This run uses the ASAP7 PDK with modified .lib files. The gates' delay, capacitance and power values were changed, so the results differ from those of the original ASAP7. The other PDK files (.lef, .gds, wire RC) are unchanged.

[src/rtl/cnt_pkg.sv]
// cnt_pkg: shared definitions for the parameterised counter.
//   cnt_mode_e    : CNT_WRAP (modulo count) or CNT_SAT (saturate, one-shot)
//   CNT_DEF_WIDTH : default counter register width
//   CNT_DEF_MAX   : default terminal value
package cnt_pkg;

  typedef enum logic {
    CNT_WRAP = 1'b0,
    CNT_SAT  = 1'b1
  } cnt_mode_e;

  localparam int          CNT_DEF_WIDTH = 27;
  localparam int unsigned CNT_DEF_MAX   = 99_999_999;

endpackage

[src/rtl/cnt_prescaler.sv]
// cnt_prescaler: divides the count enable by PRESCALE. It emits one step pulse
// on every PRESCALE-th cycle in which en is high. Disabled cycles do not
// advance the divider.
// Ports:
//   clk  in  : clock, rising edge
//   rst  in  : synchronous reset, active-low
//   clr  in  : synchronous clear of the divider (the counter's clr or load)
//   en   in  : enable to be divided
//   step out : divided enable, combinational from en and the divider state
module cnt_prescaler #(
  parameter int PRESCALE = 1
) (
  input  logic clk,
  input  logic rst,
  input  logic clr,
  input  logic en,
  output logic step
);

  localparam int            PW   = (PRESCALE > 1) ? $clog2(PRESCALE) : 1;
  localparam logic [PW-1:0] LAST = PW'(PRESCALE - 1);

  logic [PW-1:0] div_p0;

  // Stage p0: divider register
  always_ff @(posedge clk) begin
    if (!rst) begin
      div_p0 <= '0;
    end else if (clr) begin
      div_p0 <= '0;
    end else if (en) begin
      div_p0 <= (div_p0 == LAST) ? '0 : div_p0 + 1'b1;
    end
  end

  assign step = en && (div_p0 == LAST);

endmodule

[src/rtl/param_counter.sv]
// param_counter: up/down counter over 0..MAX_VAL with wrap or saturate mode,
// synchronous clear and load, and cascade outputs.
// Optional feature: define CNT_PRESCALER_EN to gate steps through cnt_prescaler
// (one step per PRESCALE enabled cycles). Without it, en steps directly and
// PRESCALE has no effect.
// Ports:
//   clk      in          : clock, rising edge
//   rst      in          : synchronous reset, active-low
//   clr      in          : synchronous clear to 0
//   en       in          : count enable
//   up       in          : direction, 1 = increment, 0 = decrement
//   load     in          : synchronous load strobe
//   load_val in  [WIDTH] : load value, clamped to MAX_VAL
//   q        out [WIDTH] : registered count
//   cnt_max  out         : q == MAX_VAL
//   cnt_min  out         : q == 0
//   tc       out         : carry/borrow for cascading, step enable AND boundary
//   done     out         : sticky boundary-reached flag, CNT_SAT mode only
module param_counter
  import cnt_pkg::*;
#(
  parameter int          WIDTH    = CNT_DEF_WIDTH,
  parameter int unsigned MAX_VAL  = CNT_DEF_MAX,
  parameter cnt_mode_e   MODE     = CNT_WRAP,
  parameter int          PRESCALE = 1
) (
  input  logic             clk,
  input  logic             rst,
  input  logic             clr,
  input  logic             en,
  input  logic             up,
  input  logic             load,
  input  logic [WIDTH-1:0] load_val,
  output logic [WIDTH-1:0] q,
  output logic             cnt_max,
  output logic             cnt_min,
  output logic             tc,
  output logic             done
);

  localparam logic [WIDTH-1:0] MAX_Q = WIDTH'(MAX_VAL);

  if ((64'(MAX_VAL) >= (64'd1 << WIDTH)) || (MAX_VAL == 0) || (PRESCALE < 1)) begin : g_bad_cfg
    $error("param_counter: illegal configuration (MAX_VAL must be 1..2**WIDTH-1, PRESCALE >= 1)");
  end

  // Out-of-range load values clamp to the terminal value.
  function automatic logic [WIDTH-1:0] sat_load(input logic [WIDTH-1:0] v);
    return (v > MAX_Q) ? MAX_Q : v;
  endfunction

  // At a boundary, wrap mode rolls over and saturate mode holds. The
  // arithmetic never leaves 0..MAX_VAL, so WIDTH bits always suffice.
  function automatic logic [WIDTH-1:0] step_up(input logic [WIDTH-1:0] v);
    if (v == MAX_Q) return (MODE == CNT_SAT) ? MAX_Q : '0;
    return v + 1'b1;
  endfunction

  function automatic logic [WIDTH-1:0] step_down(input logic [WIDTH-1:0] v);
    if (v == '0) return (MODE == CNT_SAT) ? '0 : MAX_Q;
    return v - 1'b1;
  endfunction

  logic             step_en;
  logic [WIDTH-1:0] count_p0;
  logic [WIDTH-1:0] count_nxt;
  logic             done_p0;
  logic             done_nxt;

`ifdef CNT_PRESCALER_EN
  cnt_prescaler #(
    .PRESCALE (PRESCALE)
  ) u_prescaler (
    .clk  (clk),
    .rst  (rst),
    .clr  (clr | load),
    .en   (en),
    .step (step_en)
  );
`else
  assign step_en = en;
`endif

  always_comb begin
    count_nxt = count_p0;
    done_nxt  = done_p0;
    if (clr) begin
      count_nxt = '0;
      done_nxt  = 1'b0;
    end else if (load) begin
      count_nxt = sat_load(load_val);
      done_nxt  = 1'b0;
    end else if (step_en) begin
      count_nxt = up ? step_up(count_p0) : step_down(count_p0);
      // A step that only holds at the boundary does not count as landing on it.
      if ((count_nxt != count_p0) && (up ? (count_nxt == MAX_Q) : (count_nxt == '0))) begin
        done_nxt = 1'b1;
      end
    end
    if (MODE != CNT_SAT) done_nxt = 1'b0;
  end

  // Stage p0: count and done registers
  always_ff @(posedge clk) begin
    if (!rst) begin
      count_p0 <= '0;
      done_p0  <= 1'b0;
    end else begin
      count_p0 <= count_nxt;
      done_p0  <= done_nxt;
    end
  end

  assign q       = count_p0;
  assign done    = done_p0;
  assign cnt_max = (count_p0 == MAX_Q);
  assign cnt_min = (count_p0 == '0);
  assign tc      = step_en && (up ? cnt_max : cnt_min);

endmodule
[config.mk]
export PLATFORM = asap7
export DESIGN_NAME = param_counter
export DESIGN_NICKNAME = d
export VERILOG_FILES = /design/src/rtl/cnt_pkg.sv /design/src/rtl/cnt_prescaler.sv /design/src/rtl/param_counter.sv
export SDC_FILE = /design/constraint.sdc
export NUM_CORES = 1
export LEC_CHECK = 0
export ABC_AREA = 0
export BC_NLDM_LIB_FILES = /design/modified/asap7sc7p5t_AO_RVT_FF_nldm_211120.lib /design/modified/asap7sc7p5t_INVBUF_RVT_FF_nldm_220122.lib /design/modified/asap7sc7p5t_OA_RVT_FF_nldm_211120.lib /design/modified/asap7sc7p5t_SIMPLE_RVT_FF_nldm_211120.lib /design/modified/asap7sc7p5t_SEQ_RVT_FF_nldm_220123.lib
export BUFFER_PORTS_ARGS = -buffer_cell BUFx2_ASAP7_75t_R
export CAP_MARGIN = 15
export CORE_MARGIN = 1
export CORE_UTILIZATION = 61
export CORNER = BC
export CTS_BUF_LIST = BUFx8_ASAP7_75t_R BUFx16f_ASAP7_75t_R
export DETAILED_ROUTE_END_ITERATION = 12
export GPL_TIMING_DRIVEN = 0
export PLACE_DENSITY = 0.94
export SYNTH_ARGS = -nofsm -noshare
export SYNTH_HDL_FRONTEND = slang
export SYNTH_SLANG_ARGS = --single-unit
[constraint.sdc]
# times in ps, capacitances in fF
create_clock -name clk -period 330 [get_ports clk]
set_input_delay 66 -clock clk [delete_from_list [all_inputs] [get_ports clk]]
set_output_delay 66 -clock clk [all_outputs]
set_load 1 [all_outputs]
[asap7_excerpts/config.mk]
# From asap7/config.mk (excerpt)
# A value set with ?= is a default, which the design's own settings replace.
export DONT_USE_CELLS          = *x1p*_ASAP7* *xp*_ASAP7*
export DONT_USE_CELLS          += SDF* ICG*
export IO_PLACER_H             ?= M4
export IO_PLACER_V             ?= M5
export MIN_ROUTING_LAYER       ?= M2
export MIN_CLK_ROUTING_LAYER   ?= M4
export MAX_ROUTING_LAYER       ?= M7
[asap7_excerpts/tech.lef]
# From asap7/lef/asap7_tech_1x_201209.lef (excerpt)
LAYER M2
  TYPE ROUTING ;
  DIRECTION HORIZONTAL ;
  WIDTH 0.018 ;
  PITCH 0.045 0.036 ;
END M2
LAYER M3
  TYPE ROUTING ;
  DIRECTION VERTICAL ;
  PITCH 0.036 ;
  WIDTH 0.018 ;
END M3
LAYER M4
  TYPE ROUTING ;
  DIRECTION HORIZONTAL ;
  PITCH 0.048 ;
  WIDTH 0.024 ;
END M4
LAYER M5
  TYPE ROUTING ;
  DIRECTION VERTICAL ;
  PITCH 0.048 ;
  WIDTH 0.024 ;
END M5
LAYER M6
  TYPE ROUTING ;
  DIRECTION HORIZONTAL ;
  PITCH 0.064 ;
  WIDTH 0.032 ;
END M6
LAYER M7
  TYPE ROUTING ;
  DIRECTION VERTICAL ;
  PITCH 0.064 ;
  WIDTH 0.032 ;
  TYPE ROUTING ;
  DIRECTION VERTICAL ;
END M7
# From asap7/lef/asap7sc7p5t_28_R_1x_220121a.lef (excerpt)
SITE asap7sc7p5t
  CLASS CORE ;
  SIZE 0.054 BY 0.270 ;
END asap7sc7p5t
[asap7_excerpts/setRC.tcl]
# From asap7/setRC.tcl (excerpt)
# Resistance in kohm and capacitance in fF, per um of wire. Final timing uses extracted values instead.
set_layer_rc -layer M2 -resistance 4.62311E-02 -capacitance 1.84542E-01
set_layer_rc -layer M3 -resistance 3.63251E-02 -capacitance 1.53955E-01
set_layer_rc -layer M4 -resistance 2.03083E-02 -capacitance 1.89434E-01
set_layer_rc -layer M5 -resistance 1.93005E-02 -capacitance 1.71593E-01
set_layer_rc -layer M6 -resistance 1.18619E-02 -capacitance 1.76146E-01
set_layer_rc -layer M7 -resistance 1.25311E-02 -capacitance 1.47030E-01
set_wire_rc -signal -resistance 3.23151E-02 -capacitance 1.73323E-01
set_wire_rc -clock -resistance 5.13971E-02 -capacitance 1.44549E-01
[asap7_excerpts/modified/cells.lib]
/* modified .lib (not the original values) */
/* Excerpt of the modified library that the flow read. Cells: for some kinds of gate, the type with
   the most total area after synthesis (run 1). Some cells of the worst setup path after layout (run
   1) are included. Some of that path's arcs have their delay table, with only the index points near
   the path's slews and loads. The other tables are samples, cut to their first index points. All
   files have the units and conditions of the first. Everything else is left out. */
/* /design/modified/asap7sc7p5t_AO_RVT_FF_nldm_211120.lib (modified) */
library (asap7sc7p5t_AO_RVT_FF_nldm_211120) {
  delay_model : table_lookup;
  capacitive_load_unit (1,ff);
  leakage_power_unit : "1pW";
  time_unit : "1ps";
  voltage_unit : "1V";
  input_threshold_pct_fall : 50;
  input_threshold_pct_rise : 50;
  nom_voltage : 0.77;
  output_threshold_pct_fall : 50;
  output_threshold_pct_rise : 50;
  slew_lower_threshold_pct_fall : 10;
  slew_lower_threshold_pct_rise : 10;
  slew_upper_threshold_pct_fall : 90;
  slew_upper_threshold_pct_rise : 90;
  lu_table_template (delay_template_7x7_x1) {
    variable_1 : input_net_transition;
    variable_2 : total_output_net_capacitance;
  }
  cell (AO21x1_ASAP7_75t_R) {
    area : 0.08748;
    pin (Y) {
      direction : output;
      function : "(A1 * A2) + (B)";
      timing () {
        related_pin : "A2";
        timing_sense : positive_unate;
        timing_type : combinational;
        cell_rise (delay_template_7x7_x1) {
          index_1 ("5, 10, 20");
          index_2 ("0.72, 1.44");
          values ( \
            "10.408, 12.3152", \
            "11.5693, 13.4739", \
            "13.3924, 15.3435" \
          );
        }
      }
    }
    pin (A1) {
      direction : input;
      capacitance : 0.638608;
    }
    pin (A2) {
      direction : input;
      capacitance : 0.653198;
    }
    pin (B) {
      direction : input;
      capacitance : 0.653497;
    }
  }
  cell (AO32x1_ASAP7_75t_R) {
    area : 0.11664;
    leakage_power () {
      value : 88.3437;
    }
    pin (Y) {
      direction : output;
      function : "(A1 * A2 * A3) + (B1 * B2)";
    }
    pin (A1) {
      direction : input;
      capacitance : 0.572611;
    }
    pin (A2) {
      direction : input;
      capacitance : 0.483829;
    }
    pin (A3) {
      direction : input;
      capacitance : 0.532971;
    }
    pin (B1) {
      direction : input;
      capacitance : 0.500486;
    }
    pin (B2) {
      direction : input;
      capacitance : 0.456382;
    }
  }
}
/* /design/modified/asap7sc7p5t_INVBUF_RVT_FF_nldm_220122.lib (modified) */
library (asap7sc7p5t_INVBUF_RVT_FF_nldm_211120) {
  lu_table_template (delay_template_7x7_x1) {
    variable_1 : input_net_transition;
    variable_2 : total_output_net_capacitance;
  }
  cell (BUFx2_ASAP7_75t_R) {
    area : 0.0729;
    leakage_power () {
      value : 80.0203;
    }
    pin (Y) {
      direction : output;
      function : "A";
      timing () {
        related_pin : "A";
        timing_sense : positive_unate;
        timing_type : combinational;
        cell_rise (delay_template_7x7_x1) {
          index_1 ("5, 10");
          index_2 ("1.44, 2.88, 5.76");
          values ( \
            "12.448, 14.6914, 18.6695", \
            "13.9437, 16.1814, 20.1619" \
          );
        }
      }
    }
    pin (A) {
      direction : input;
      capacitance : 0.663598;
    }
  }
  cell (INVx1_ASAP7_75t_R) {
    area : 0.04374;
    leakage_power () {
      value : 28.7023;
    }
    pin (Y) {
      direction : output;
      function : "!A";
      timing () {
        related_pin : "A";
        timing_sense : negative_unate;
        timing_type : combinational;
        cell_rise (delay_template_7x7_x1) {
          index_1 ("5, 10");
          index_2 ("0.72, 1.44");
          values ( \
            "4.01549, 5.54232", \
            "5.15819, 6.84248" \
          );
        }
      }
    }
    pin (A) {
      direction : input;
      capacitance : 0.55381;
    }
  }
}
/* /design/modified/asap7sc7p5t_OA_RVT_FF_nldm_211120.lib (modified) */
library (asap7sc7p5t_OA_RVT_FF_nldm_211120) {
  lu_table_template (delay_template_7x7_x1) {
    variable_1 : input_net_transition;
    variable_2 : total_output_net_capacitance;
  }
  cell (OA21x2_ASAP7_75t_R) {
    area : 0.10206;
    leakage_power () {
      value : 181.141;
    }
    pin (Y) {
      direction : output;
      function : "(A1 * B) + (A2 * B)";
      timing () {
        related_pin : "A1";
        timing_sense : positive_unate;
        timing_type : combinational;
        cell_rise (delay_template_7x7_x1) {
          index_1 ("5, 10");
          index_2 ("1.44, 2.88");
          values ( \
            "17.8315, 20.7166", \
            "19.4977, 22.3835" \
          );
        }
      }
    }
    pin (A1) {
      direction : input;
      capacitance : 0.729661;
    }
    pin (A2) {
      direction : input;
      capacitance : 0.765218;
    }
    pin (B) {
      direction : input;
      capacitance : 0.750859;
    }
  }
}
/* /design/modified/asap7sc7p5t_SIMPLE_RVT_FF_nldm_211120.lib (modified) */
library (asap7sc7p5t_SIMPLE_RVT_FF_nldm_250407) {
  lu_table_template (delay_template_7x7) {
    variable_1 : input_net_transition;
    variable_2 : total_output_net_capacitance;
  }
  power_lut_template (power_template_7x7) {
    variable_1 : input_transition_time;
    variable_2 : total_output_net_capacitance;
  }
  cell (AND3x1_ASAP7_75t_R) {
    area : 0.08748;
    cell_leakage_power : 91.5649;
    leakage_power () {
      value : 91.5649;
    }
    pin (Y) {
      direction : output;
      function : "(A * B * C)";
      internal_power () {
        related_pin : "C";
        rise_power (power_template_7x7) {
          index_1 ("5, 10, 20");
          index_2 ("0.72, 1.44");
          values ( \
            "0.387474, 0.397996", \
            "0.376048, 0.386457", \
            "0.365448, 0.372257" \
          );
        }
      }
    }
    pin (A) {
      direction : input;
      capacitance : 0.685988;
    }
    pin (B) {
      direction : input;
      capacitance : 0.643069;
    }
    pin (C) {
      direction : input;
      capacitance : 0.677688;
    }
  }
  cell (AND4x1_ASAP7_75t_R) {
    area : 0.10206;
    pin (Y) {
      direction : output;
      function : "(A * B * C * D)";
      timing () {
        related_pin : "B";
        timing_sense : positive_unate;
        timing_type : combinational;
        cell_rise (delay_template_7x7) {
          index_1 ("10, 20, 40");
          index_2 ("0.72, 1.44");
          values ( \
            "14.6612, 16.6525", \
            "16.0196, 18.0066", \
            "18.1602, 20.2044" \
          );
        }
      }
    }
    pin (A) {
      direction : input;
      capacitance : 0.69047;
    }
    pin (B) {
      direction : input;
      capacitance : 0.644552;
    }
    pin (C) {
      direction : input;
      capacitance : 0.642717;
    }
    pin (D) {
      direction : input;
      capacitance : 0.661559;
    }
  }
  cell (NAND2x1_ASAP7_75t_R) {
    area : 0.08748;
    cell_leakage_power : 73.753;
    leakage_power () {
      value : 73.753;
    }
    pin (Y) {
      direction : output;
      function : "(!A) + (!B)";
      timing () {
        related_pin : "A";
        timing_sense : negative_unate;
        timing_type : combinational;
        cell_rise (delay_template_7x7) {
          index_1 ("5, 10, 20");
          index_2 ("0.72, 1.44, 2.88");
          values ( \
            "6.97945, 8.78148, 12.2844", \
            "8.45458, 10.2674, 13.7941", \
            "11.0649, 13.2218, 16.8876" \
          );
        }
      }
    }
    pin (A) {
      direction : input;
      capacitance : 1.24083;
    }
    pin (B) {
      direction : input;
      capacitance : 1.24263;
    }
  }
  cell (NOR2x1_ASAP7_75t_R) {
    area : 0.08748;
    cell_leakage_power : 58.7173;
    leakage_power () {
      value : 58.7173;
    }
    pin (Y) {
      direction : output;
      function : "(!A * !B)";
      timing () {
        related_pin : "A";
        timing_sense : negative_unate;
        timing_type : combinational;
        cell_rise (delay_template_7x7) {
          index_1 ("10, 20");
          index_2 ("2.88, 5.76, 11.52");
          values ( \
            "15.762, 24.2129, 41.0237", \
            "18.4812, 27.0112, 43.8616" \
          );
        }
      }
    }
    pin (A) {
      direction : input;
      capacitance : 1.04586;
    }
    pin (B) {
      direction : input;
      capacitance : 1.06002;
    }
  }
  cell (OR3x1_ASAP7_75t_R) {
    area : 0.08748;
    cell_leakage_power : 69.8944;
    leakage_power () {
      value : 69.8944;
    }
    pin (Y) {
      direction : output;
      function : "(A) + (B) + (C)";
    }
    pin (A) {
      direction : input;
      capacitance : 0.542567;
    }
    pin (B) {
      direction : input;
      capacitance : 0.508945;
    }
    pin (C) {
      direction : input;
      capacitance : 0.536402;
    }
  }
  cell (OR4x1_ASAP7_75t_R) {
    area : 0.10206;
    pin (Y) {
      direction : output;
      function : "(A) + (B) + (C) + (D)";
      timing () {
        related_pin : "B";
        timing_sense : positive_unate;
        timing_type : combinational;
        cell_fall (delay_template_7x7) {
          index_1 ("20, 40");
          index_2 ("1.44, 2.88");
          values ( \
            "24.0525, 27.8621", \
            "27.2614, 31.1286" \
          );
        }
      }
    }
    pin (A) {
      direction : input;
      capacitance : 0.545252;
    }
    pin (B) {
      direction : input;
      capacitance : 0.509325;
    }
    pin (C) {
      direction : input;
      capacitance : 0.508237;
    }
    pin (D) {
      direction : input;
      capacitance : 0.523268;
    }
  }
  cell (TIELOx1_ASAP7_75t_R) {
    area : 0.04374;
    cell_leakage_power : 2.38359;
    leakage_power () {
      value : 2.38359;
    }
    pin (L) {
      direction : output;
      function : "0";
    }
  }
  cell (XNOR2x2_ASAP7_75t_R) {
    area : 0.16038;
    cell_leakage_power : 222.286;
    leakage_power () {
      value : 222.286;
    }
    pin (Y) {
      direction : output;
      function : "(A * B) + (!A * !B)";
      timing () {
        related_pin : "A";
        timing_sense : non_unate;
        timing_type : combinational;
        cell_rise (delay_template_7x7) {
          index_1 ("5, 10");
          index_2 ("1.44, 2.88, 5.76");
          values ( \
            "15.3441, 17.022, 20.0344", \
            "16.1991, 17.881, 20.8903" \
          );
        }
      }
      internal_power () {
        related_pin : "B";
        rise_power (power_template_7x7) {
          index_1 ("5, 10");
          index_2 ("1.44, 2.88");
          values ( \
            "1.69126, 1.71795", \
            "1.67511, 1.7002" \
          );
        }
      }
    }
    pin (A) {
      direction : input;
      capacitance : 0.930726;
    }
    pin (B) {
      direction : input;
      capacitance : 0.872332;
    }
  }
}
/* /design/modified/asap7sc7p5t_SEQ_RVT_FF_nldm_220123.lib (modified) */
library (asap7sc7p5t_SEQ_RVT_FF_nldm_220123) {
  lu_table_template (delay_template_7x7) {
    variable_1 : input_net_transition;
    variable_2 : total_output_net_capacitance;
  }
  power_lut_template (passive_power_template_7x1) {
    variable_1 : input_transition_time;
  }
  cell (DFFHQNx1_ASAP7_75t_R) {
    area : 0.2916;
    leakage_power () {
      value : 165.768;
    }
    pin (QN) {
      direction : output;
      function : "IQN";
      timing () {
        related_pin : "CLK";
        timing_sense : non_unate;
        timing_type : rising_edge;
        cell_fall (delay_template_7x7) {
          index_1 ("10, 20, 40");
          index_2 ("2.88, 5.76, 11.52, 23.04");
          values ( \
            "37.9236, 45.7195, 58.7109, 82.7117", \
            "40.3083, 48.1068, 61.1248, 85.1", \
            "43.7578, 51.5561, 64.565, 88.5518" \
          );
        }
      }
    }
    pin (CLK) {
      direction : input;
      capacitance : 0.428048;
      internal_power () {
        when : "(!D * !QN)";
        fall_power (passive_power_template_7x1) {
          index_1 ("5, 10");
          values ( \
            "0.94162, 0.934019" \
          );
        }
      }
    }
    pin (D) {
      direction : input;
      capacitance : 0.509507;
    }
    ff (IQN,IQNN) {
      clocked_on : "CLK";
      next_state : "!D";
    }
  }
}
(results with the modified .lib)
The excerpt's cells in the synthesized netlist (run 1)

Instances and area:

| library cell     | number | total area (um2) |
|---|---|---|
| DFFHQNx1         | 27     | 7.873 |
| XNOR2x2          | 27     | 4.330 |
| AND3x1           | 28     | 2.449 |
| AND4x1           | 24     | 2.449 |
| OA21x2           | 23     | 2.347 |
| OR3x1            | 24     | 2.100 |
| BUFx2            | 27     | 1.968 |
| AO32x1           | 16     | 1.866 |
| AO21x1           | 21     | 1.837 |
| OR4x1            | 16     | 1.633 |
| INVx1            | 34     | 1.487 |
| NOR2x1           | 12     | 1.050 |
| NAND2x1          | 10     | 0.875 |
| TIELOx1          | 1      | 0.044 |
| other types (17) | 83     | 9.739 |
| total            | 373    | 42.049 |

Slew, load and delay along the final worst setup path (run 1)

Extracted parasitics: loads include the wires, and delays are computed at the effective capacitance, not at the whole load.

Kind: register to output
Launch clock arrival: 34.5 ps

Arc by arc:

| library cell | arc     | edges      | wire delay to the input (ps) | slew at the input (ps) | fanout | output load (fF) | arc delay (ps) |
|---|---|---|---|---|---|---|---|
| DFFHQNx1     | CLK->QN | rise->fall | 0.0                          | 13.4                   | 8      | 6.56             | 48.0 |
| OR4x1        | B->Y    | fall->fall | 0.7                          | 38.2                   | 1      | 1.62             | 27.4 |
| BUFx6f       | A->Y    | fall->fall | 0.1                          | 12.4                   | 9      | 7.90             | 16.0 |
| NOR2x1       | A->Y    | fall->rise | 0.5                          | 10.5                   | 4      | 4.31             | 20.0 |
| AND4x1       | B->Y    | rise->rise | 0.3                          | 33.5                   | 1      | 0.98             | 18.2 |
| BUFx2        | A->Y    | rise->rise | 0.1                          | 8.5                    | 3      | 3.11             | 15.9 |
| AO21x1       | A2->Y   | rise->rise | 0.2                          | 12.2                   | 1      | 0.62             | 11.7 |
| AND2x2       | B->Y    | rise->rise | 0.0                          | 6.4                    | 1      | 0.69             | 9.4 |
| BUFx2        | A->Y    | rise->rise | 0.0                          | 4.6                    | 1      | 1.15             | 11.8 |

Arrival time: 215.0 ps
Required time: 264.0 ps
Setup slack: 49.0 ps

(results with the modified .lib)
==> results of run 1 <==
==> critical path: stages, from the launching register on <==
cell and delay [ps]:
DFFHQNx1 48, OR4x1 27, BUFx6f 16, NOR2x1 20, AND4x1 18, BUFx2 16, AO21x1 12, AND2x2 9
BUFx2 12
==> layout by cell type (no fill, tap or decap), types with 12 or more instances in the layout <==
cell,count
INVx1,35
AND3x1,28
OR3x1,24
AND2x2,19
NOR2x1,12
BUFx2,89
AND4x1,24
DFFHQNx1,27
OA21x2,23
AO32x1,16
AO21x1,21
OR4x1,16
XNOR2x2,27
==> cell families (layout without fill, tap and decap cells) <==
kind of cell	count (synthesis)	in the layout	synth area share, %
AND/OR/NAND/NOR	156	156	35.2
buffers and inverters	64	130	8.98
XOR/XNOR	27	27	10.3
flip-flops	27	27	18.7
AO/OA/AOI/OAI	98	98	26.7
other	1	1	0.104
==> worst paths after layout <==
| kind | end | cells after the start | from |
|---|---|---|---|
| setup / recovery | tc | 8 | q[1] |
| hold / removal | q[4] | 2 | load_val[4] |
| setup reg to reg | q[23] | 8 | q[1] |
| hold reg to reg | q[7] | 2 | q[7] |
==> metrics by stage <==
stage	instances	cell area (um2)
2_1_floorplan	373	42.0
3_3_place_gp	495	48.3
3_5_place_dp	495	48.3
4_1_cts	499	48.9
5_1_grt	499	48.9
6_report	499	48.9
==> power breakdown <==
part	total [mW]	switching, mW	leakage, nW	internal [mW]
registers	0.179	0.00879	4.85	0.170
clock network	0.102	0.0381	0.434	0.0639
logic	0.208	0.0802	33.5	0.127
total	0.488	0.127	38.8	0.361
==> per-layer routing <==
layer / GRT usage (%) / share of wire (%) / up-vias
M1: - / - / 1521
M2: 28.5 / 31 / 2015
M3: 26.1 / 48 / 454
M4: 4.23 / 18 / 41
M5: 2.57 / 2.6 / 0
M6: 0 / 0 / 0
M7: 0 / 0 / -
==> layout make-up <==
type	count	area (um2)
tie cells	1	0.0437
flip-flops and latches	27	7.87
inverters	34	1.49
fillers	357	18.0
multi-input cells	281	30.4
clock buffers	3	0.525
plain buffers	30	2.29
well taps	60	1.75
clock inverters	1	0.0437
repair buffers	62	4.52
==> metrics.cfg, run 1 <==
[run]
cap_viol_max_count=0

[routing]
first_iter_violations=120
wl_per_cell_um=2.25
wl_mm=1.12
wl_m3_um=538
antenna_left=0
m4WireLength_um=206
vias=4031
vias_per_cell=8.08
wl_m2_um=350
firstDrtPassIters=4
drc=0

[cts]
clkSlewWorstSetupHoldPaths_ps=13
insertion_delay_ps=34
htreeDepth=1
cts_tree=built
cts_sinks=27
cts_setup_buffers=0
hold_buffers=0
cts_buffers=3
cts.repair.resized=0
cts.path.max_buffers=2
cts_root_buf=BUFx8

[grt]
grt_pass1_wl_mm=1.76
overflow=0
grt_use_total_pct=12.7
grt_max_degree=15
grt_pass1_vias=3648

[timing]
rsz0062_at_grt=no
worst_slack_ps=49.0
slew_violations=0
fin_crit_ps=281
worst_slew_pin_slew_ps=49.6
period_share_pct=85.2
setup_violations=0
clock_skew_ps=1.76
finalSetupTns_ps=0
hold_viol_final=0
hold_slack_ps=49.9
clock.fmax_ghz=3.56
slew_headroom_pct=84.5

[pwr]
powerDensity_nw_per_um2=9980
total_leakage_power_nw=38.8
ir_worst_vdd_v=0.00321
fin_total_pwr_mw=0.488

[worst_setup_path]
crit_type=register to output port
end_kind=output port
cp_max_fo=9
cp.arrival_ps=215
start_kind=register
cp.required_ps=264
r2r_slack_ps=106

[placement]
hpwl_um=872
pre_cts_ws_ps=78.4
finalWeightedCongestion=0.602
portBuffers=62

[synth]
yosys_warnings=1
synth_flop_cell=DFFHQNx1
synth_cell_types=31
synthCells=373
seq_area_frac_synth_pct=18.7
yosysTopAreaCell=DFFHQNx1
avgSynthCellArea_um2=0.113
yosysMostFrequentCell=INVx1
synthArstFlopShare_pct=0
syn_area_um2=42.0
synth_area_leaders=DFFHQNx1 19%, XNOR2x2 10%, AND3x1 5.8%
syn_nets=406
synth_common_cells=34 x INVx1, 28 x AND3x1, 27 x BUFx2, 27 x DFFHQNx1, 27 x XNOR2x2
synth_seq_cells=27
synth_top_cell_area_share_pct=18.7

[die]
chipWidth_um=10.3
initial_core_util_pct=62.8
num_io_pins=64
row_count=30
chipHeight_um=10.3
core_um2=66.9
dieArea_um2=106

[cells_and_area]
final_net_count=473
antenna_cells=0
final_core_util_pct=73.1
area_delta_synth_final_pct=16.3
largest_register_ffs=27
drive_gt1_share_pct=42.8

[min_path]
hold_path_class=input port to register

[outcome]
status=finished, final reports clean

No activity file was read; power rests on OpenSTA's default activity.
==> run 2: changes to the inputs <==
Settings changed: CORE_MARGIN 1 to 1.2, CORE_UTILIZATION 61 to 62, CTS_BUF_LIST BUFx8_ASAP7_75t_R BUFx16f_ASAP7_75t_R to BUFx4_ASAP7_75t_R BUFx8_ASAP7_75t_R, PLACE_DENSITY 0.94 to 0.95, SLEW_MARGIN set to 5.
(results with the modified .lib)
==> run 2 against run 1 <==
Compared with the run above: sequential share of layout area hardly changed; maximum frequency is 3.1% lower; core utilization is 3.3 points higher; setup slack worse by 9.1 ps; final cell count is 0.40% lower; non-clock buffer count stayed put; flip-flop and latch count stayed put; combinational power hardly changed; first-iteration DRC count is 0.83% lower; count of clock-buffer cells in the layout is 1 higher; critical endpoint unchanged.
==> metrics.cfg, run 2 (synthesis results as in run 1) <==
[cells_and_area]
final_net_count=473  ; unchanged
fin_cells=497  ; -0.40%
multi_input_area_um2=30.4  ; unchanged
seq_area_um2=7.87  ; unchanged
antenna_cells=0  ; unchanged
final_common_cell=BUFx2
final_core_util_pct=76.3  ; +3.3 points
area_delta_synth_final_pct=15.9
fin_area_um2=48.7  ; -0.30%
final_cell_mix=89 x BUFx2, 34 x INVx1, 28 x AND3x1, 27 x XNOR2x2, 27 x DFFHQNx1
largest_register_ffs=27  ; unchanged
drive_gt1_share_pct=43.1  ; +0.23 points
filler_cell_count=352  ; -1.4%

[pwr]
ir_worst_vdd_v=0.00330  ; +3.1%
powerDensity_nw_per_um2=9800  ; -1.9%
p_comb_share_pct=43.6  ; +1.1 points
clkPwrFrac_pct=19.2  ; -1.7 points
internal_power_mw=0.350  ; -3.1%
pwr-share-seq_pct=37.2  ; +0.6 points
total_leakage_power_nw=38.7  ; -0.22%
fin_total_pwr_mw=0.477  ; -2.2%
switchingPower_mw=0.128  ; +0.39%
p_sw_share_pct=26.7  ; +0.68 points

[worst_setup_path]
worst-r2r-cell-count=8  ; unchanged
crit_type=register to output port
critPathMostFrequentCell=BUFx2
cp_cell_sequence=OR4x1 > BUFx6f > NOR2x1 > AND4x1 > BUFx2 > AO21x1 > AND2x2 > BUFx2
cpPeakStageDelay_ps=50  ; +2 ps
start_kind=register
cp_max_fo=9  ; unchanged
critPathBufInv=3  ; unchanged
reg2reg_from=q[1]
slowest_stage=DFFHQNx1
timing.rr.end=q[23]
cp_top_family=simple AND/OR/NAND/NOR gates
crit_cells=8  ; unchanged
end_kind=output port
r2r_slack_ps=105  ; about the same
cp.required_ps=264  ; about the same
cp.arrival_ps=224  ; +9 ps

[routing]
wl_mm=1.18  ; +4.9%
first_iter_violations=119  ; -0.83%
drc=0  ; unchanged
vias_per_cell=8.29  ; +2.7%
wl_per_cell_um=2.37  ; +5.3%
vias=4122  ; +2.3%
wl_m3_um=554  ; +3.0%
m4WireLength_um=223  ; +8.3%
wl_m2_um=339  ; -3.1%
antenna_left=0  ; unchanged
firstDrtPassIters=4  ; unchanged

[die]
core_um2=63.8  ; -4.6%
num_io_pins=64  ; unchanged
initial_core_util_pct=65.9  ; +3.0 points
dieArea_um2=113  ; +6.6%
row_count=29  ; -3.3%
chipWidth_um=10.6  ; +3.2%
chipHeight_um=10.6  ; +3.2%

[grt]
grt_pass1_vias=3739  ; +2.5%
overflow=0  ; unchanged
grt_max_degree=16  ; +1
grt_pass1_wl_mm=1.79  ; +1.6%
grt_use_total_pct=12.4  ; -0.33 points

[timing]
fin_crit_ps=290  ; +9.05 ps
worst_slew_pin_slew_ps=48.3  ; -1.31 ps
hold_slack_ps=41.8  ; -8.02 ps
slew_headroom_pct=84.9  ; +0.41 points
worst_slack_ps=39.9  ; -9.05 ps
hold_viol_final=0  ; unchanged
clock.fmax_ghz=3.45  ; -3.1%
period_share_pct=87.9  ; +2.7 points
slew_violations=0  ; unchanged
finalSetupTns_ps=0  ; unchanged
rsz0062_at_grt=no
setup_violations=0  ; unchanged
clock_skew_ps=3.80  ; +2.04 ps

[cts]
cts_sinks=27  ; unchanged
cts_buffers=3  ; unchanged
insertion_delay_ps=42  ; +8 ps
cts_setup_buffers=0  ; unchanged
cts.path.max_buffers=2  ; unchanged
cts_root_buf=BUFx4
cts.repair.resized=0  ; unchanged
htreeDepth=1  ; unchanged
hold_buffers=0  ; unchanged
cts_tree=built
clkSlewWorstSetupHoldPaths_ps=23  ; +9 ps

[min_path]
hold_path_class=input port to register
hold_end=q[4]
min-delay-start=load_val[4]
holdPathStages=2  ; unchanged

[placement]
pre_cts_ws_ps=76.6  ; -1.81 ps
portBuffers=62  ; unchanged
finalWeightedCongestion=0.620  ; +3.0%
hpwl_um=901  ; +3.4%
placed_area_um2=48.3  ; -0.12%
dp.cells=493  ; -0.40%

[outcome]
status=finished, final reports clean

[run]
cap_viol_max_count=0  ; unchanged

==> run 2: changes by cell type in the layout (fill, tap and decap cells not counted) <==
cell   change
INVx1      -1
BUFx4      +3
BUFx8      -2
==> run 2: area by class of cell <==
class                   instances  share of cell area, %
clock buffers                   4                  0.987
well taps                      58                   3.47
repair buffers                 62                   9.27
flip-flops and latches         27                   16.2
inverters                      34                   3.05
tie cells                       1                 0.0897
multi-input cells             281                   62.3
plain buffers                  30                   4.70
==> run 2: power groups by stage <==
| stage | Sequential [mW] | Clock (mW) | Combinational (mW) |
|---|---|---|---|
| after floorplan | 0.182 | 0 | 0.167 |
| after global placement | 0.183 | 0 | 0.204 |
| after detailed placement | 0.183 | 0 | 0.205 |
| after CTS | 0.177 | 0.0906 | 0.206 |
| after global routing | 0.178 | 0.0936 | 0.213 |
| final | 0.178 | 0.0919 | 0.208 |
==> run 2: worst register-to-register path, stage by stage, from the launching register on <==
cell and delay [ps]:
DFFHQNx1 50, OR4x1 28, BUFx6f 16, OR4x1 20, BUFx3 19, OR4x1 29, OA21x2 25, AO32x1 19
OA21x2 19
==> run 2: worst max-delay path by stage <==
stage          end   from  slack [ps]
2_1_floorplan   tc  q[20]         111
3_3_place_gp    tc     up          79
3_5_place_dp    tc     up          77
4_1_cts         tc   q[1]          43
5_1_grt         tc   q[1]          36
6_report        tc   q[1]          40
==> run 2: per-layer routing <==
| metal | vias up | GRT usage [%] | share of wire [%] |
|---|---|---|---|
| M2 | 2023 | 26.8 | 29 |
| M3 | 465 | 25.8 | 47 |
| M6 | 2 | 0 | 0 |
| M1 | 1521 | - | - |
| M4 | 107 | 4.05 | 19 |
| M5 | 4 | 3.12 | 5.2 |
| M7 | - | 0 | 0 |
==> run 3: changes to the inputs <==
Settings changed: CELL_PAD_IN_SITES_DETAIL_PLACEMENT set to 1, CELL_PAD_IN_SITES_GLOBAL_PLACEMENT set to 1, CORE_MARGIN 1.2 to 1, CORE_UTILIZATION 62 to 47.
(results with the modified .lib)
==> run 3 against run 2 <==
Compared with the run above: non-clock buffer count unchanged; sequential share of layout area decreased by 0.096 points; via count decreased by 0.68%; critical endpoint unchanged; largest power group unchanged.
==> metrics.cfg, run 3 (synthesis results as in run 1) <==
[pwr]
switchingPower_mw=0.130  ; +1.6%
total_leakage_power_nw=38.7  ; unchanged
p_comb_share_pct=43.7  ; about the same
ir_worst_vdd_v=0.00248  ; -25%
internal_power_mw=0.350  ; about the same
p_sw_share_pct=27.0  ; +0.30 points
powerDensity_nw_per_um2=9780  ; -0.16%
pwr-share-seq_pct=37.0  ; -0.2 points
clkPwrFrac_pct=19.3  ; about the same

[grt]
grt_use_total_pct=11.9  ; -0.52 points
overflow=0  ; unchanged
grt_pass1_wl_mm=2.03  ; +14%
grt_pass1_vias=3924  ; +4.9%
grt_max_degree=16  ; unchanged

[die]
row_count=34  ; +17%
initial_core_util_pct=48.7  ; -17 points
num_io_pins=64  ; unchanged
dieArea_um2=131  ; +16%
core_um2=86.3  ; +35%
chipWidth_um=11.5  ; +7.7%
chipHeight_um=11.5  ; +7.7%

[routing]
wl_mm=1.31  ; +11%
antenna_left=0  ; unchanged
vias_per_cell=8.07  ; -2.6%
first_iter_violations=100  ; -16%
drc=0  ; unchanged
wl_per_cell_um=2.59  ; +9.2%
vias=4094  ; -0.68%
m4WireLength_um=192  ; -14%
wl_m3_um=630  ; +14%
wl_m2_um=456  ; +35%
firstDrtPassIters=4  ; unchanged

[timing]
fin_crit_ps=292  ; +1.50 ps
clock.fmax_ghz=3.43  ; -0.52%
period_share_pct=88.4  ; +0.46 points
worst_slack_ps=38.4  ; -1.50 ps
slew_headroom_pct=84.6  ; -0.32 points
rsz0062_at_grt=no
clock_skew_ps=2.24  ; -1.55 ps
hold_viol_final=0  ; unchanged
slew_violations=0  ; unchanged
setup_violations=0  ; unchanged
worst_slew_pin_slew_ps=49.4  ; +1.03 ps
finalSetupTns_ps=0  ; unchanged

[cells_and_area]
final_common_cell=BUFx2
fin_cells=507  ; +2.0%
final_cell_mix=89 x BUFx2, 34 x INVx1, 28 x AND3x1, 27 x XNOR2x2, 27 x DFFHQNx1
area_delta_synth_final_pct=16.6
largest_register_ffs=27  ; unchanged
seq_area_um2=7.87  ; unchanged
filler_cell_count=711  ; +100%
antenna_cells=0  ; unchanged
drive_gt1_share_pct=43.1  ; unchanged
final_net_count=473  ; unchanged
multi_input_area_um2=30.4  ; unchanged

[worst_setup_path]
cpPeakStageDelay_ps=50  ; about the same
cp_max_fo=9  ; unchanged
reg2reg_from=q[1]
start_kind=register
cp_cell_sequence=OR4x1 > BUFx6f > NOR2x1 > AND4x1 > BUFx2 > AO21x1 > AND2x2 > BUFx2
cp_top_family=simple AND/OR/NAND/NOR gates
cp.arrival_ps=226  ; +2 ps
cp.required_ps=264  ; about the same
crit_type=register to output port
r2r_slack_ps=103  ; -3 ps
timing.rr.end=q[23]
critPathMostFrequentCell=BUFx2
slowest_stage=DFFHQNx1
critPathBufInv=3  ; unchanged
end_kind=output port
worst-r2r-cell-count=8  ; unchanged

[min_path]
hold_path_class=input port to register
holdPathStages=2  ; unchanged
hold_end=q[3]
min-delay-start=load_val[3]

[cts]
cts_buffers=3  ; unchanged
cts_root_buf=BUFx4
htreeDepth=1  ; unchanged
cts.repair.resized=0  ; unchanged
clkSlewWorstSetupHoldPaths_ps=21  ; about the same
cts_tree=built
cts.path.max_buffers=2  ; unchanged
insertion_delay_ps=41  ; about the same
cts_setup_buffers=0  ; unchanged
hold_buffers=0  ; unchanged
cts_sinks=27  ; unchanged

[run]
cap_viol_max_count=0  ; unchanged

[placement]
finalWeightedCongestion=0.645  ; +4.0%
dp.cells=503  ; +2.0%
pre_cts_ws_ps=77.9  ; +1.34 ps
portBuffers=62  ; unchanged
hpwl_um=998  ; +11%

[outcome]
status=finished, final reports clean

==> run 3: how the worst max path moves through the flow <==
stage / startpoint / endpoint / slack [ps] / depth (start not counted)
2_1_floorplan: q[20] / tc / 111 / 8
5_1_grt: q[1] / tc / 33 / 8
3_3_place_gp: up / tc / 78 / 8
6_report: q[1] / tc / 38 / 8
3_5_place_dp: up / tc / 78 / 8
4_1_cts: q[1] / tc / 40 / 8
==> run 3: per-layer routing <==
layer	track usage (%)	share of wire [%]	vias to the layer above
M1	-	-	1521
M2	27.3	35	2170
M3	24.5	48	358
M4	3.13	15	45
M5	2.36	2.5	0
M6	0	0	0
M7	0	0	-
==> run 3: area by class of cell <==
cell class                 count  share of cell area, %
sequential                    27                   16.1
clock buffer                   4                  0.981
tap                           68                   4.04
timing repair buffer          62                   9.22
buffer                        30                   4.67
inverter                      34                   3.03
tie                            1                 0.0892
multi-input combinational    281                   61.9
==> run 3: stage by stage <==
stage,hold WS [ps],power [mW],cell area (um2),util (%)
floorplan,46.8,0.349,42.0,-
global placement,49.7,0.389,48.6,56.3
detailed placement,51.3,0.391,48.6,56.3
CTS,42.6,0.478,49.0,56.8
global route,42.0,0.488,49.0,56.8
finish,42.6,0.480,49.0,56.8
==> run 3: power groups by stage <==
stage / clock (mW) / combinational [mW] / sequential [mW]
CTS: 0.0928 / 0.208 / 0.177
global placement: 0 / 0.205 / 0.183
global route: 0.0955 / 0.215 / 0.178
detailed placement: 0 / 0.207 / 0.183
floorplan: 0 / 0.167 / 0.182
finish: 0.0924 / 0.210 / 0.177
